<file path="src/rtl/uart_pkg.sv">
// uart_pkg: parity_mode encodings and receiver FSM state type shared by the UART receiver files.
package uart_pkg;
   localparam logic [1:0] PM_NONE = 2'b00;
   localparam logic [1:0] PM_EVEN = 2'b01;
   localparam logic [1:0] PM_ODD  = 2'b10;
   typedef enum logic [2:0] {IDLE, START, DATA, PARITY, STOP} rx_state_t;
endpackage

</file>
<file path="src/rtl/uart_rx_ext_fifo.sv">
// uart_rx_ext_fifo: first-word-fall-through FIFO; a push while full is dropped unless a pop frees the slot.
module uart_rx_ext_fifo #(
   parameter int W     = 10,
   parameter int DEPTH = 16
) (
   input  logic         clk,
   input  logic         reset_n,
   input  logic         i_wr,
   input  logic [W-1:0] i_wdata,
   input  logic         i_rd,
   output logic [W-1:0] o_rdata,
   output logic         o_empty,
   output logic         o_full,
   output logic         o_drop
);
   localparam int AW = $clog2(DEPTH);
   logic [W-1:0]  r_mem [DEPTH];
   logic [AW-1:0] r_wp, r_rp;
   logic [AW:0]   r_cnt;
   logic          w_wr, w_rd;
   assign o_empty = r_cnt == '0;
   assign o_full  = r_cnt == (AW+1)'(DEPTH);
   assign w_rd    = i_rd & ~o_empty;
   assign w_wr    = i_wr & (~o_full | w_rd);
   assign o_drop  = i_wr & ~w_wr;
   assign o_rdata = o_empty ? '0 : r_mem[r_rp];
   always_ff @(posedge clk)
      if (w_wr) r_mem[r_wp] <= i_wdata;
   always_ff @(posedge clk or negedge reset_n)
      if (!reset_n) begin
         r_wp  <= '0;
         r_rp  <= '0;
         r_cnt <= '0;
      end else begin
         r_wp  <= r_wp + AW'(w_wr);
         r_rp  <= r_rp + AW'(w_rd);
         r_cnt <= r_cnt + (AW+1)'(w_wr) - (AW+1)'(w_rd);
      end
endmodule

</file>
<file path="src/rtl/uart_rx_ext.sv">
// uart_rx_ext: 16x oversampling UART receiver with runtime divisor, optional parity and a status-tagged receive FIFO.
module uart_rx_ext import uart_pkg::*; #(
   parameter int DBIT       = 8,
   parameter int SB_TICK    = 16,
   parameter int DIV_BITS   = 11,
   parameter int FIFO_DEPTH = 16
) (
   input  logic                clk,
   input  logic                reset_n,
   input  logic                rx,
   input  logic [DIV_BITS-1:0] divisor,
   input  logic [1:0]          parity_mode,
   input  logic                rd_en,
   input  logic                clr_err,
   output logic [DBIT-1:0]     rx_data,
   output logic                rx_perr,
   output logic                rx_ferr,
   output logic                rx_empty,
   output logic                rx_full,
   output logic                overrun
);
   localparam int SW = (SB_TICK > 16) ? $clog2(SB_TICK) : 4;
   localparam int NW = $clog2(DBIT);
   logic [1:0]          r_sync;
   logic [DIV_BITS-1:0] r_tcnt, r_div;
   rx_state_t           r_state;
   logic [SW-1:0]       r_s;
   logic [NW-1:0]       r_n;
   logic [DBIT-1:0]     r_b;
   logic [1:0]          r_pm;
   logic                r_perr, r_ferr, r_push, r_ovr;
   logic                w_rx, w_tick, w_pen, w_drop;
   logic [DBIT+1:0]     w_rdata;
   assign w_rx   = r_sync[1];
   assign w_tick = r_tcnt == r_div;
   assign w_pen  = (r_pm == PM_EVEN) || (r_pm == PM_ODD);
   always_ff @(posedge clk or negedge reset_n)
      if (!reset_n) begin
         r_sync <= 2'b11;
         r_tcnt <= '0;
         r_div  <= '0;
         r_ovr  <= 1'b0;
      end else begin
         r_sync <= {r_sync[0], rx};
         r_tcnt <= w_tick ? '0 : r_tcnt + DIV_BITS'(1);
         r_div  <= w_tick ? divisor : r_div;
         r_ovr  <= w_drop | (r_ovr & ~clr_err);
      end
   // s counts ticks within a bit; START samples at mid-bit (s==7), the rest at s==15
   always_ff @(posedge clk or negedge reset_n)
      if (!reset_n) begin
         r_state <= IDLE;
         r_s     <= '0;
         r_n     <= '0;
         r_b     <= '0;
         r_pm    <= PM_NONE;
         r_perr  <= 1'b0;
         r_ferr  <= 1'b0;
         r_push  <= 1'b0;
      end else begin
         r_push <= 1'b0;
         case (r_state)
            IDLE:
               if (!w_rx) begin
                  r_s     <= '0;
                  r_state <= START;
               end
            START:
               if (w_tick) begin
                  if (r_s == SW'(7)) begin
                     r_state <= w_rx ? IDLE : DATA;
                     r_s     <= '0;
                     r_n     <= '0;
                     r_pm    <= parity_mode;
                     r_perr  <= 1'b0;
                  end else r_s <= r_s + SW'(1);
               end
            DATA:
               if (w_tick) begin
                  if (r_s == SW'(15)) begin
                     r_b <= {w_rx, r_b[DBIT-1:1]};
                     r_s <= '0;
                     r_n <= r_n + NW'(1);
                     if (r_n == NW'(DBIT-1)) r_state <= w_pen ? PARITY : STOP;
                  end else r_s <= r_s + SW'(1);
               end
            PARITY:
               if (w_tick) begin
                  if (r_s == SW'(15)) begin
                     r_perr  <= (^r_b) ^ w_rx ^ (r_pm == PM_ODD);
                     r_s     <= '0;
                     r_state <= STOP;
                  end else r_s <= r_s + SW'(1);
               end
            STOP:
               if (w_tick) begin
                  if (r_s == SW'(SB_TICK-1)) begin
                     r_ferr  <= ~w_rx;
                     r_push  <= 1'b1;
                     r_state <= IDLE;
                  end else r_s <= r_s + SW'(1);
               end
            default: r_state <= IDLE;
         endcase
      end
   uart_rx_ext_fifo #(.W(DBIT+2), .DEPTH(FIFO_DEPTH)) u_fifo (
      .clk     (clk),
      .reset_n (reset_n),
      .i_wr    (r_push),
      .i_wdata ({r_ferr, r_perr, r_b}),
      .i_rd    (rd_en),
      .o_rdata (w_rdata),
      .o_empty (rx_empty),
      .o_full  (rx_full),
      .o_drop  (w_drop)
   );
   assign {rx_ferr, rx_perr, rx_data} = w_rdata;
   assign overrun = r_ovr;
endmodule

</file>
<file path="config.mk">
export PLATFORM = asap7
export DESIGN_NAME = uart_rx_ext
export DESIGN_NICKNAME = d
export VERILOG_FILES = /design/src/rtl/uart_pkg.sv /design/src/rtl/uart_rx_ext_fifo.sv /design/src/rtl/uart_rx_ext.sv
export SDC_FILE = /design/constraint.sdc
export NUM_CORES = 1
export LEC_CHECK = 0
export BUFFER_PORTS_ARGS = -buffer_cell BUFx2_ASAP7_75t_R
export CORE_ASPECT_RATIO = 2
export CORE_UTILIZATION = 45
export CORNER = TC
export CTS_CLUSTER_DIAMETER = 50
export DETAILED_ROUTE_END_ITERATION = 8
export PLACE_DENSITY = 0.67
export RECOVER_POWER = 100
export SLEW_MARGIN = 10
export SYNTH_ARGS = -nofsm -noshare
export SYNTH_HDL_FRONTEND = slang
export SYNTH_SLANG_ARGS = --single-unit
</file>
<file path="constraint.sdc">
# times in ps, capacitances in fF
create_clock -name clk -period 1080 [get_ports clk]
set_input_delay 54 -clock clk [delete_from_list [all_inputs] [get_ports clk]]
set_output_delay 54 -clock clk [all_outputs]
set_load 3 [all_outputs]
</file>
# After elaboration in Yosys (flattened, before gate mapping)
# Memories as Yosys holds them, arrays and structs flattened.
# Index checks and enable logic that the tools add are counted.
dict set report op_classes {
  n_addsub 7
  multipliers 0
  div 0
  n_lt_le_gt_ge 0
  n_eq_ne 23
  n_shift 0
  muxes 38
  bitwise_logic 13
  reduce_logical 15
}
# cell n
set op_table {}
lappend op_table {{3-bit two-way mux} 15}
lappend op_table {{4-bit two-way mux} 7}
lappend op_table {{2-bit != test (second input constant)} 11}
lappend op_table {{4-bit case mux with 4 select lines} 1}
lappend op_table {{3-bit case mux with 5 select lines} 1}
lappend op_table {{11-bit by 1-bit adder with 11-bit output (second input constant)} 1}
lappend op_table {{11-bit equality test} 1}
lappend op_table {{11-bit two-way mux} 1}
lappend op_table {{10-bit two-way mux} 1}
lappend op_table {{10-bit AND reduction} 1}
lappend op_table {{5-bit AND reduction} 2}
lappend op_table {{1-bit two-way mux} 9}
lappend op_table {{3-bit AND reduction} 3}
lappend op_table {{4-bit by 1-bit adder with 4-bit output} 2}
lappend op_table {{8-bit XOR reduction} 1}
lappend op_table {{3-bit by 2-bit equality test with 1-bit output (second input constant)} 2}
lappend op_table {{3-bit equality test (second input constant)} 2}
lappend op_table {{3-bit case mux with 2 select lines} 1}
lappend op_table {{6-bit AND reduction} 1}
lappend op_table {{5-bit by 1-bit adder with 5-bit output} 1}
lappend op_table {{5-bit equality test (second input constant)} 1}
lappend op_table {{5-bit logical NOT} 1}
lappend op_table {{1-bit inverter} 5}
lappend op_table {{5-bit by 1-bit subtractor with 5-bit output} 1}
lappend op_table {{18 further kinds} 24}
dict set report totals {
  register_bits 61
  latchBits 0
  ram_bits 160
  rom_bits 0
  in_bits 18
  mem_count 1
}
# name depth word_bits read_ports rd_clocked_by_memory_dff wr line_no
set mem_list {}
lappend mem_list {u_fifo.r_mem 16 10 1 0 1 uart_rx_ext_fifo.sv:17} ;# logic [W-1:0] r_mem [DEPTH];

# Logic depth before layout (Yosys ltp)
# Gate-level depths: netlist of run 1.
dict set report depth {
  ltp_word 8
  depth_mapped 12
  ltp_nobuf 11
}

# By module
# From an unflattened synthesis of run 1, not the netlist that was laid out.
dict set report unflattened {
  cells_unflattened 1285
  hier_area_um2 160.803
}
# module instances cells_each area_per_inst_um2 seq_area_each_um2
set modules_own_cells {}
lappend modules_own_cells {uart_rx_ext_fifo 1 1028 122.443 51.584}
lappend modules_own_cells {uart_rx_ext 1 257 38.360 18.196}

# Worst setup path after synthesis of run 1
# No wires, ideal clock.
dict set report synth_timing {
  kind {register -> register}
  from {register u_fifo.r_cnt[1]}
  to {register u_fifo.r_cnt[4]}
  setup_time_ps 18.8
  t_arrival_ps 350.6
  t_required_ps 1061.2
  slack_ps 710.6
  path_stages_with_launch 13
  n_path_buf 1
  synth_period_minus_slack_ps 369.4
  path_cell_list {DFFASRHQNx1 AND4x1 NAND2x1 AND3x1 BUFx2 NOR2x1 OR2x2 FAx1 INVx1 AND4x1 INVx1 AND2x2 XNOR2x2}
}
dict set report synth_between {
  elab_chain_len 7
  elab_cells_between_ends 9
  classes_between {2 x add/sub; 1 x eq/ne; 5 x bitwise; 1 x reduce/logical}
}
# item line_no
set synth_rtl {}
lappend synth_rtl {{from (decl)} uart_rx_ext_fifo.sv:19} ;# logic [AW:0] r_cnt;
lappend synth_rtl {{from (signal assigned)} uart_rx_ext_fifo.sv:37} ;# r_cnt <= r_cnt + (AW+1)'(w_wr) - (AW+1)'(w_rd);
lappend synth_rtl {{5-bit logical NOT} uart_rx_ext_fifo.sv:21} ;# assign o_empty = r_cnt == '0;
lappend synth_rtl {{1-bit inverter} uart_rx_ext_fifo.sv:23} ;# assign w_rd = i_rd & ~o_empty;
lappend synth_rtl {{1-bit bitwise AND} uart_rx_ext_fifo.sv:23}
lappend synth_rtl {{1-bit OR} uart_rx_ext_fifo.sv:24} ;# assign w_wr = i_wr & (~o_full | w_rd);
lappend synth_rtl {{1-bit bitwise AND} uart_rx_ext_fifo.sv:24}
lappend synth_rtl {{5-bit by 1-bit adder with 5-bit output} uart_rx_ext_fifo.sv:37}
lappend synth_rtl {{5-bit by 1-bit subtractor with 5-bit output *} uart_rx_ext_fifo.sv:37}
# Mark *: on every way between the ends. The rest lies on a longest branch, timed or not.
# A chain may end at the register's enable or synchronous reset.

# Worst setup path in the final report of run 1
dict set report layout_timing {
  from {register u_fifo.r_rp[1]}
  to {output rx_data[1]}
}
dict set report layout_between {
  elab_chain_len 2
}
# item line_no
set layout_rtl {}
lappend layout_rtl {{from (decl)} uart_rx_ext_fifo.sv:18} ;# logic [AW-1:0] r_wp, r_rp;
lappend layout_rtl {{from (signal assigned)} uart_rx_ext_fifo.sv:36} ;# r_rp <= r_rp + AW'(w_rd);
lappend layout_rtl {{memory read 16 x 10 bit} n/a}
lappend layout_rtl {{10-bit two-way mux} uart_rx_ext_fifo.sv:26} ;# assign o_rdata = o_empty ? '0 : r_mem[r_rp];
lappend layout_rtl {{to (decl)} uart_rx_ext.sv:15} ;# output logic [DBIT-1:0] rx_data,
# No other way between the ends.

==> results of run 1 <==
-- layout by cell type, fill, tap and decap left out, drive strengths merged --
cell type,Yosys,routed
OR3,50,50
XNOR2,20,20
NOR2,24,24
TIEHI,1,61
OA21,52,52
AOI211,1,1
AO32,7,7
OR4,6,6
DFFHQN,160,160
OR5,4,4
AND4,2,2
AO221,3,3
AND2,21,21
OA211,83,83
NOR3,2,2
FA,1,1
XOR2,14,14
AND5,2,2
AOI21,139,139
BUF,105,74
OR2,7,7
OAI21,5,5
AND3,170,170
DFFASRHQN,61,61
NAND2,129,129
AO21,36,36
AO31,1,1
INV,113,115
-- metrics by stage --
stage / cell area (sq um) / hold WS (ps)
3_3_place_gp: 165.5 / 48.12
2_1_floorplan: 164.4 / 27.33
6_report: 171.4 / 7.707
5_1_grt: 171.4 / 5.709
3_5_place_dp: 165.5 / 49.70
4_1_cts: 171.6 / 4.484
-- cell families after synthesis --
group                      synth area share, %
and+or+nand+nor                          22.87
AOI/OAI and AO/OA                        22.63
DFF                                      43.14
buffers and inverters                    7.833
xor gates and xnor gates                 3.371
adders and majority gates               0.1262
other                                  0.02704
-- worst max-delay path by stage --
stage                                          from                        end  slack (ps)  cells past startpoint
after floorplan           u_fifo.r_cnt[1]$_DFF_PN0_  u_fifo.r_cnt[4]$_DFF_PN0_         711                     12
after global placement     u_fifo.r_rp[3]$_DFF_PN0_                    rx_ferr         654                      5
after detailed placement        r_tcnt[0]$_DFF_PN0_         r_n[1]$_DFFE_PN0P_         650                      6
after CTS                  u_fifo.r_rp[3]$_DFF_PN0_                    rx_ferr         568                      5
after global routing       u_fifo.r_rp[3]$_DFF_PN0_                    rx_ferr         555                      5
final                      u_fifo.r_rp[1]$_DFF_PN0_                 rx_data[1]         557                      6
-- critical path: stages, from the launching register on --
cell and delay (ps):
DFFASRHQNx1 61, BUFx10 40, OA211x2 87, OR3x1 35, AND3x1 21, OA21x2 24
BUFx2 24
-- power breakdown --
group | switching (mW) | internal, mW
Sequential | 0.0165 | 0.237
Combinational | 0.116 | 0.118
Clock | 0.0838 | 0.0923
-- cell type report --
class | count | area share, %
tie cells | 61 | 1.556
inverters | 113 | 2.883
repair buffers | 55 | 2.441
flip-flops and latches | 221 | 40.70
multi-input cells | 779 | 46.19
well taps | 198 | 3.368
clock inverters | 2 | 0.08505
clock buffers | 19 | 2.773
-- sequential cells by signal, summed over array words and instances, names as in the netlist --
register,flops
r_state,3
u_fifo.r_rp,4
u_fifo.r_mem,160
r_s,4
r_pm,2
u_fifo.r_cnt,5
r_push,1
r_b,8
overrun,1
r_n,3
r_div,11
r_sync,2
r_ferr,1
r_perr,1
r_tcnt,11
u_fifo.r_wp,4
-- per-layer routing --
layer  routed length (um)  up-vias  global-route usage [%]
M7                      0        -                       0
M1                      -     4117                       -
M4                    232       33                   1.172
M6                      0        0                       0
M3                   1730      525                   18.71
M2                   1225     6037                   20.57
M5                     42        0                   1.199
-- what timing repair did --
item / in CTS / in global routing
hold endpoints to repair: 15 / 0
setup buffers: 0 / 0
hold buffers: 16 / 0
==> run metrics, run 1 <==
outcome=complete, but fails checks; failing checks=slew limit; critical path class=reg -> out; min-delay src=rx; Worst Setup End Kind=output port; dpl ws=650.4 ps; number of fill cells=1809; area leader, netlist=DFFHQNx1; final hold violation count=0; core box area=356.5 sq um; ys async rst share=27.60%; DRC=0; final net count=1263; Mean Syn Cell Area=0.1327 sq um; reg2reg end=u_fifo.r_mem[3][9]$_DFFE_PP_; synth cell count leaders=170 x AND3x1, 160 x DFFHQNx1, 139 x AOI21x1, 128 x NAND2x1, 113 x INVx1; Unique masters post-synth=32; Mapped Cells=1219; Tot Pwr=0.6636 mW; Post-synth top flop=DFFHQNx1; largest net degree at the start of global routing=163; Worst-Margin Slew=323.2 ps; first-pass GRT wire length=5042 um; yosys warns=1; vias in the first global route=9540; Die Area=443.9 sq um; Setup TNS Final=0 ps; wire per inst=2.231 um; fin worst setup slack=557.1 ps; worst hold endpoint=r_sync[0]$_DFF_PN1_; FF-to-FF path depth=6; total global-route track usage=8.625%; Crit path arrival time=469 ps; endpoints failing setup=0; Root Driver=BUFx8; layout cell share with drive strength beyond 1=22.00%; synthesis-to-layout area growth=5.985%; total wire length=3231 um; hold path cells=3; Max VDD drop=2160 uV; cell with the most instances after synthesis=AND3x1; Antenna Nets Post-Route=0; max-slew violations=24; post-synthesis sequential area ratio=43.14%; CTS Sinks=221; area of the multi-input gates=79.18 sq um; relative slew slack=-1.010%; fin crit period=522.9 ps; ANT cells=0; DR vias=10710; register area=69.78 sq um; Clock Skew=6.656 ps; initial drt markers=325; fin util=48.08%; Clock Latency Late Sink=80 ps; pwr/cell area=3871 nW/um^2; Synth area leaders=DFFHQNx1 29%, DFFASRHQNx1 14%, AOI21x1 10%, AND3x1 9.2%, NAND2x1 6.9%; Max Cap Viol=0; CTS H-Tree Depth=1; gp weighted congestion=0.5559; routed vias/inst=7.398; Worst Hold Class=in -> reg; row count=99; fmax=1.913 GHz; clk buf depth=3; Die Y=28.81 um; Pre-antenna DRT Iters=4; # port buffers=30; Die Wd=15.41 um; top cell type's share of synthesized area=28.84%; Starting Density=45.37%; Detailed Place HPWL=1967 um; RR Startpoint=u_fifo.r_cnt[1]$_DFF_PN0_; CP required=1026 ps; PostCTS Resize Cnt=0; Cell Count Post-Placement=1411; RSZ-0062 raised after global routing=no; gr ovfl total=0; fin cells=1448; Final Cycle Share=48.41%; CTS buffer count=13; area of the mapped netlist=161.8 sq um; worst-path maximum fanout=162; #FFs+latches synth=221; Pleak=147.5 nW; flop2flop setup slack=619 ps; Clock transition at path regs=18 ps; CTS tree=built; CP Launch Type=flip-flop; # IOs=31
Note: power is estimated with default switching activity, not from simulation.
==> run 2: changes to the inputs <==
- clock period: 1080 -> 530 ps (I/O delays scaled with it)
==> run metrics, run 2 (synthesized netlist as in run 1, its figures left out) <==
RSZ-0062 raised after global routing=no; Max Cap Viol=0 (unchanged); fmax=2.163 GHz; largest net degree at the start of global routing=101 (-38%); Die Wd=15.41 um (unchanged); max-slew violations=0 (-100%); Final Cycle Share=87.22%; Area after DPL=166.4 sq um (+0.55%); Detailed Place HPWL=2120 um (+7.7%); row count=99 (unchanged); core box area=356.5 sq um (unchanged); CP Launch Type=flip-flop; setup bufs post-CTS=0 (unchanged); # IOs=31 (unchanged); final hold violation count=0 (unchanged); DRC=0 (unchanged); first-pass GRT wire length=5088 um (+0.91%); Worst-Margin Slew=238.1 ps (-85.12 ps); gr ovfl total=0 (unchanged); CP required=503 ps (-523 ps); hold_buf cts=46 (+30); critical path class=reg -> out; Root Driver=BUFx8; vias in the first global route=9851 (+3.3%); Worst Hold Class=in -> reg; CTS Sinks=221 (unchanged); layout cell share with drive strength beyond 1=24.42% (+2.4 points); Antenna Nets Post-Route=0 (unchanged); routed vias/inst=7.348 (-0.67%); pwr/cell area=7619 nW/um^2 (+97%); initial drt markers=352 (+8.3%); CTS tree=built; outcome=completed; wl on M2=1236 um (+0.90%); relative slew slack=25.59% (+27 points); total wire length=3238 um (+0.22%); endpoints failing setup=0 (unchanged); max FFs per register=160 (unchanged); fin crit period=462.2 ps; WL M3=1723 um (-0.40%); wire per inst=2.176 um (-2.5%); CTS buffer count=13 (unchanged); worst-path maximum fanout=41 (-75%); Die Area=443.9 sq um (unchanged); synthesis-to-layout area growth=7.554%; Pre-antenna DRT Iters=4 (unchanged); Starting Density=45.37% (unchanged); number of fill cells=1786 (-1.3%); DR vias=10930 (+2.1%); Max VDD drop=3985 uV (+85%); Pleak=150.6 nW (+2.1%); clk buf depth=3 (unchanged); most common cell after layout, fill and taps aside=AND3x1; final net count=1304 (+3.2%); cell area after layout=174.0 sq um (+1.5%); Clock transition at path regs=18 ps (about the same); ANT cells=0 (unchanged); Die Y=28.81 um (unchanged); Setup TNS Final=0 ps (unchanged); Crit path arrival time=436 ps (-33 ps); Clock Latency Late Sink=80 ps (about the same); top flop regs=u_fifo.r_mem x160, r_div x11, r_tcnt x11; most frequent cells in the layout=170 x AND3x1, 160 x DFFHQNx1, 139 x AOI21x1; M4 routed WL=226 um (-2.6%); Most flops, register=u_fifo.r_mem; CTS H-Tree Depth=1 (unchanged); Worst Setup End Kind=output port; # port buffers=30 (unchanged); PostCTS Resize Cnt=0 (unchanged); Clock Skew=6.460 ps (-0.1960 ps); gp weighted congestion=0.5523 (-0.65%); total global-route track usage=8.755% (+0.13 points)
==> run 2: changes by cell type in the layout (fill, tap and decap cells not counted), sizes merged <==
cell	delta
BUF	+39
INV	+1
==> run 2: per-layer routing <==
| layer | part of all wire, % | up-vias | track usage, % |
|---|---|---|---|
| M4 | 7.0 | 28 | 1.006 |
| M1 | - | 4198 | - |
| M2 | 38 | 6175 | 20.68 |
| M5 | 1.6 | 0 | 1.577 |
| M3 | 53 | 533 | 19.03 |
| M6 | 0 | 0 | 0 |
| M7 | 0 | - | 0 |
==> run 2: per-stage QoR <==
stage	util [%]	instances	setup slack [ps]	hold slack, ps	power, mW
floorplan	-	1279	160.6	-0.1676	0.9364
global placement	46.68	1422	113.9	32.41	1.000
detailed placement	46.68	1422	103.2	32.72	1.003
CTS	48.84	1488	67.23	0.4440	1.330
global route	48.80	1488	52.72	0.4411	1.362
finish	48.80	1488	67.76	3.415	1.326
==> run 2: final timing paths <==
path	start	endpoint	slack [ps]	cells past startpoint
max	u_fifo.r_rp[0]$_DFF_PN0_	rx_data[0]	68	6
min	divisor[0]	r_div[0]$_DFFE_PN0P_	3	4
max reg2reg	u_fifo.r_cnt[1]$_DFF_PN0_	u_fifo.r_cnt[4]$_DFF_PN0_	99	10
min reg2reg	r_sync[0]$_DFF_PN1_	r_sync[1]$_DFF_PN1_	47	1
max in group asynchronous	reset_n	r_sync[1]$_DFF_PN1_	431	4
min in group asynchronous	reset_n	r_div[7]$_DFFE_PN0P_	14	4
==> run 2: worst max-delay path, stage by stage (launching register included) <==
cell and delay [ps]:
DFFASRHQNx1 60, INVx1 90, OA211x2 89, OR3x1 34, AND3x1 24, OA21x2 27
BUFx2 24
==> run 2: power by group <==
group	switching, mW	internal [mW]
clock	0.167	0.163
sequential	0.0261	0.483
combinational	0.244	0.242
==> run 2: final cells by class <==
cell class / count / area [sq um] / area share (%)
repair buffers: 96 / 7.261 / 4.174
tie cells: 61 / 2.668 / 1.534
clock inverters: 3 / 0.2479 / 0.1425
multi-input cells: 779 / 79.18 / 45.52
well taps: 198 / 5.774 / 3.319
clock buffers: 17 / 4.112 / 2.363
inverters: 113 / 4.943 / 2.841
flip-flops and latches: 221 / 69.78 / 40.11
==> run 3: changes to the inputs <==
- PLACE_DENSITY: 0.67 -> 0.69
- clock period: 530 -> 385 ps (I/O delays scaled with it)
==> run metrics, run 3 (synthesized netlist as in run 1, its figures left out) <==
Worst path slowest cell=DFFASRHQNx1; fmax=2.644 GHz; worst hold slack=8.866 ps (+5.451 ps); critical path, cell by cell=BUFx6f -> BUFx10 -> OA211x2 -> OR3x1 -> AND3x1 -> OA21x2 -> BUFx2; gr ovfl total=0 (unchanged); Crit path arrival time=359 ps (-77 ps); clk buf depth=3 (unchanged); Pre-antenna DRT Iters=4 (unchanged); total global-route track usage=9.057% (+0.30 points); wire per inst=2.219 um (+2.0%); # IOs=31 (unchanged); fin cells=1528 (+2.7%); Die Wd=15.41 um (unchanged); fin worst setup slack=6.750 ps (-61.01 ps); gp weighted congestion=0.5675 (+2.8%); cell area after layout=178.8 sq um (+2.8%); fin crit period=378.3 ps; Setup TNS Final=0 ps (unchanged); Worst Hold Class=in -> reg; Starting Density=45.37% (unchanged); WP buf/inv=3 (+1); Antenna Nets Post-Route=0 (unchanged); CTS buffer count=13 (unchanged); outcome=completed; vias in the first global route=10010 (+1.6%); Clock Skew=6.358 ps (-0.1015 ps); dpl ws=20.08 ps (-83.14 ps); final net count=1343 (+3.0%); first-pass GRT wire length=5240 um (+3.0%); total wire length=3391 um (+4.7%); family with the most delay on the worst path=buffers and inverters; CTS Sinks=221 (unchanged); # port buffers=30 (unchanged); Most flops, register=u_fifo.r_mem; Clock transition at path regs=18 ps (about the same); initial drt markers=253 (-28%); Root Driver=BUFx8; relative slew slack=46.35% (+21 points); ANT cells=0 (unchanged); pwr/cell area=10710 nW/um^2 (+41%); CTS H-Tree Depth=1 (unchanged); Max Cap Viol=0 (unchanged); most frequent cells in the layout=170 x AND3x1, 160 x DFFHQNx1, 139 x AOI21x1; layout cell share with drive strength beyond 1=26.77% (+2.3 points); Max VDD drop=4487 uV (+13%); Cell Count Post-Placement=1448 (+1.8%); row count=99 (unchanged); top flop regs=u_fifo.r_mem x160, r_div x11, r_tcnt x11; worst-path maximum fanout=40 (-2.4%); critical path class=reg -> out; Clock Latency Late Sink=80 ps (about the same); Detailed Place HPWL=2183 um (+3.0%); core box area=356.5 sq um (unchanged); Area after DPL=168.9 sq um (+1.5%); synthesis-to-layout area growth=10.56%; largest net degree at the start of global routing=42 (-58%); RSZ-0062 raised after global routing=yes; Die Y=28.81 um (unchanged); Die Area=443.9 sq um (unchanged); endpoints failing setup=0 (unchanged); crit-path max cell delay=61 ps (-29 ps); max FFs per register=160 (unchanged); Worst Setup End Kind=output port; routed vias/inst=7.276 (-0.99%); most common cell after layout, fill and taps aside=AND3x1; DRC=0 (unchanged); Pleak=158.7 nW (+5.4%); CP Launch Type=flip-flop; max-slew violations=0 (unchanged); DR vias=11120 (+1.7%); final hold violation count=0 (unchanged); CP required=366 ps (-138 ps); Final Cycle Share=98.25%; Worst-Margin Slew=171.7 ps (-66.42 ps); CTS tree=built
-- run 3: changes by cell type in the layout (fill, tap and decap cells not counted), moves of 2 or more --
cell     before  now
BUFx3        13   30
BUFx10        0    4
BUFx2        84   99
BUFx8         3    6
INVx3         2    0
BUFx16f      10   12
-- run 3: routing by layer --
layer / vias up / wire [um] / GRT usage [%]
M7: - / 0 / 0
M6: 0 / 0 / 0
M5: 0 / 63 / 1.731
M4: 37 / 312 / 2.020
M3: 556 / 1798 / 19.90
M2: 6247 / 1216 / 20.13
M1: 4277 / - / -
-- run 3: tightest hold or removal path: stages --
cell and delay (ps):
BUFx2 15, BUFx2 17, BUFx2 17, AO21x1 19
BUFx2 17
-- run 3: cell type report --
class | instances | area, sq um
fill | 1752 | 177.7
multi-input combinational | 779 | 79.24
sequential | 221 | 69.78
timing repair buffer | 135 | 11.43
tap | 198 | 5.774
inverter | 113 | 4.943
clock buffer | 19 | 4.534
tie | 61 | 2.668
clock inverter | 2 | 0.4666
-- run 3: power by group --
group | leakage, nW | internal, mW | switching (mW) | total (mW)
logic | 108 | 0.374 | 0.361 | 0.735
clock network | 7.24 | 0.248 | 0.237 | 0.485
registers | 43.8 | 0.664 | 0.0313 | 0.696
total | 159 | 1.29 | 0.629 | 1.92
-- run 3: worst paths after layout --
| path | start | end | slack, ps | depth (start not counted) |
|---|---|---|---|---|
| min in group asynchronous | reset_n | r_sync[0]$_DFF_PN1_ | 12 | 6 |
| setup / recovery | u_fifo.r_rp[1]$_DFF_PN0_ | rx_perr | 7 | 7 |
| hold / removal | divisor[9] | r_div[9]$_DFFE_PN0P_ | 9 | 5 |
| hold reg to reg | u_fifo.r_mem[14][1]$_DFFE_PP_ | u_fifo.r_mem[14][1]$_DFFE_PP_ | 53 | 1 |
| setup reg to reg | u_fifo.r_cnt[3]$_DFF_PN0_ | u_fifo.r_mem[10][9]$_DFFE_PP_ | 17 | 6 |
| max in group asynchronous | reset_n | r_tcnt[0]$_DFF_PN0_ | 302 | 6 |
-- run 3: through the flow --
step | power, mW | util (%)
final | 1.916 | 50.16
after global routing | 1.965 | 50.16
after CTS | 1.904 | 50.09
after detailed placement | 1.390 | 47.36
after global placement | 1.386 | 47.36
after floorplan | 1.289 | -
-- run 3: timing repair --
item                       4_1_cts  5_1_grt
pin swaps                        0        1
gates resized for setup          6        3
setup endpoints to repair       10       10
setup buffers                    1        0
cloned                           2        2
hold endpoints to repair        49        0
hold buffers                    54        0
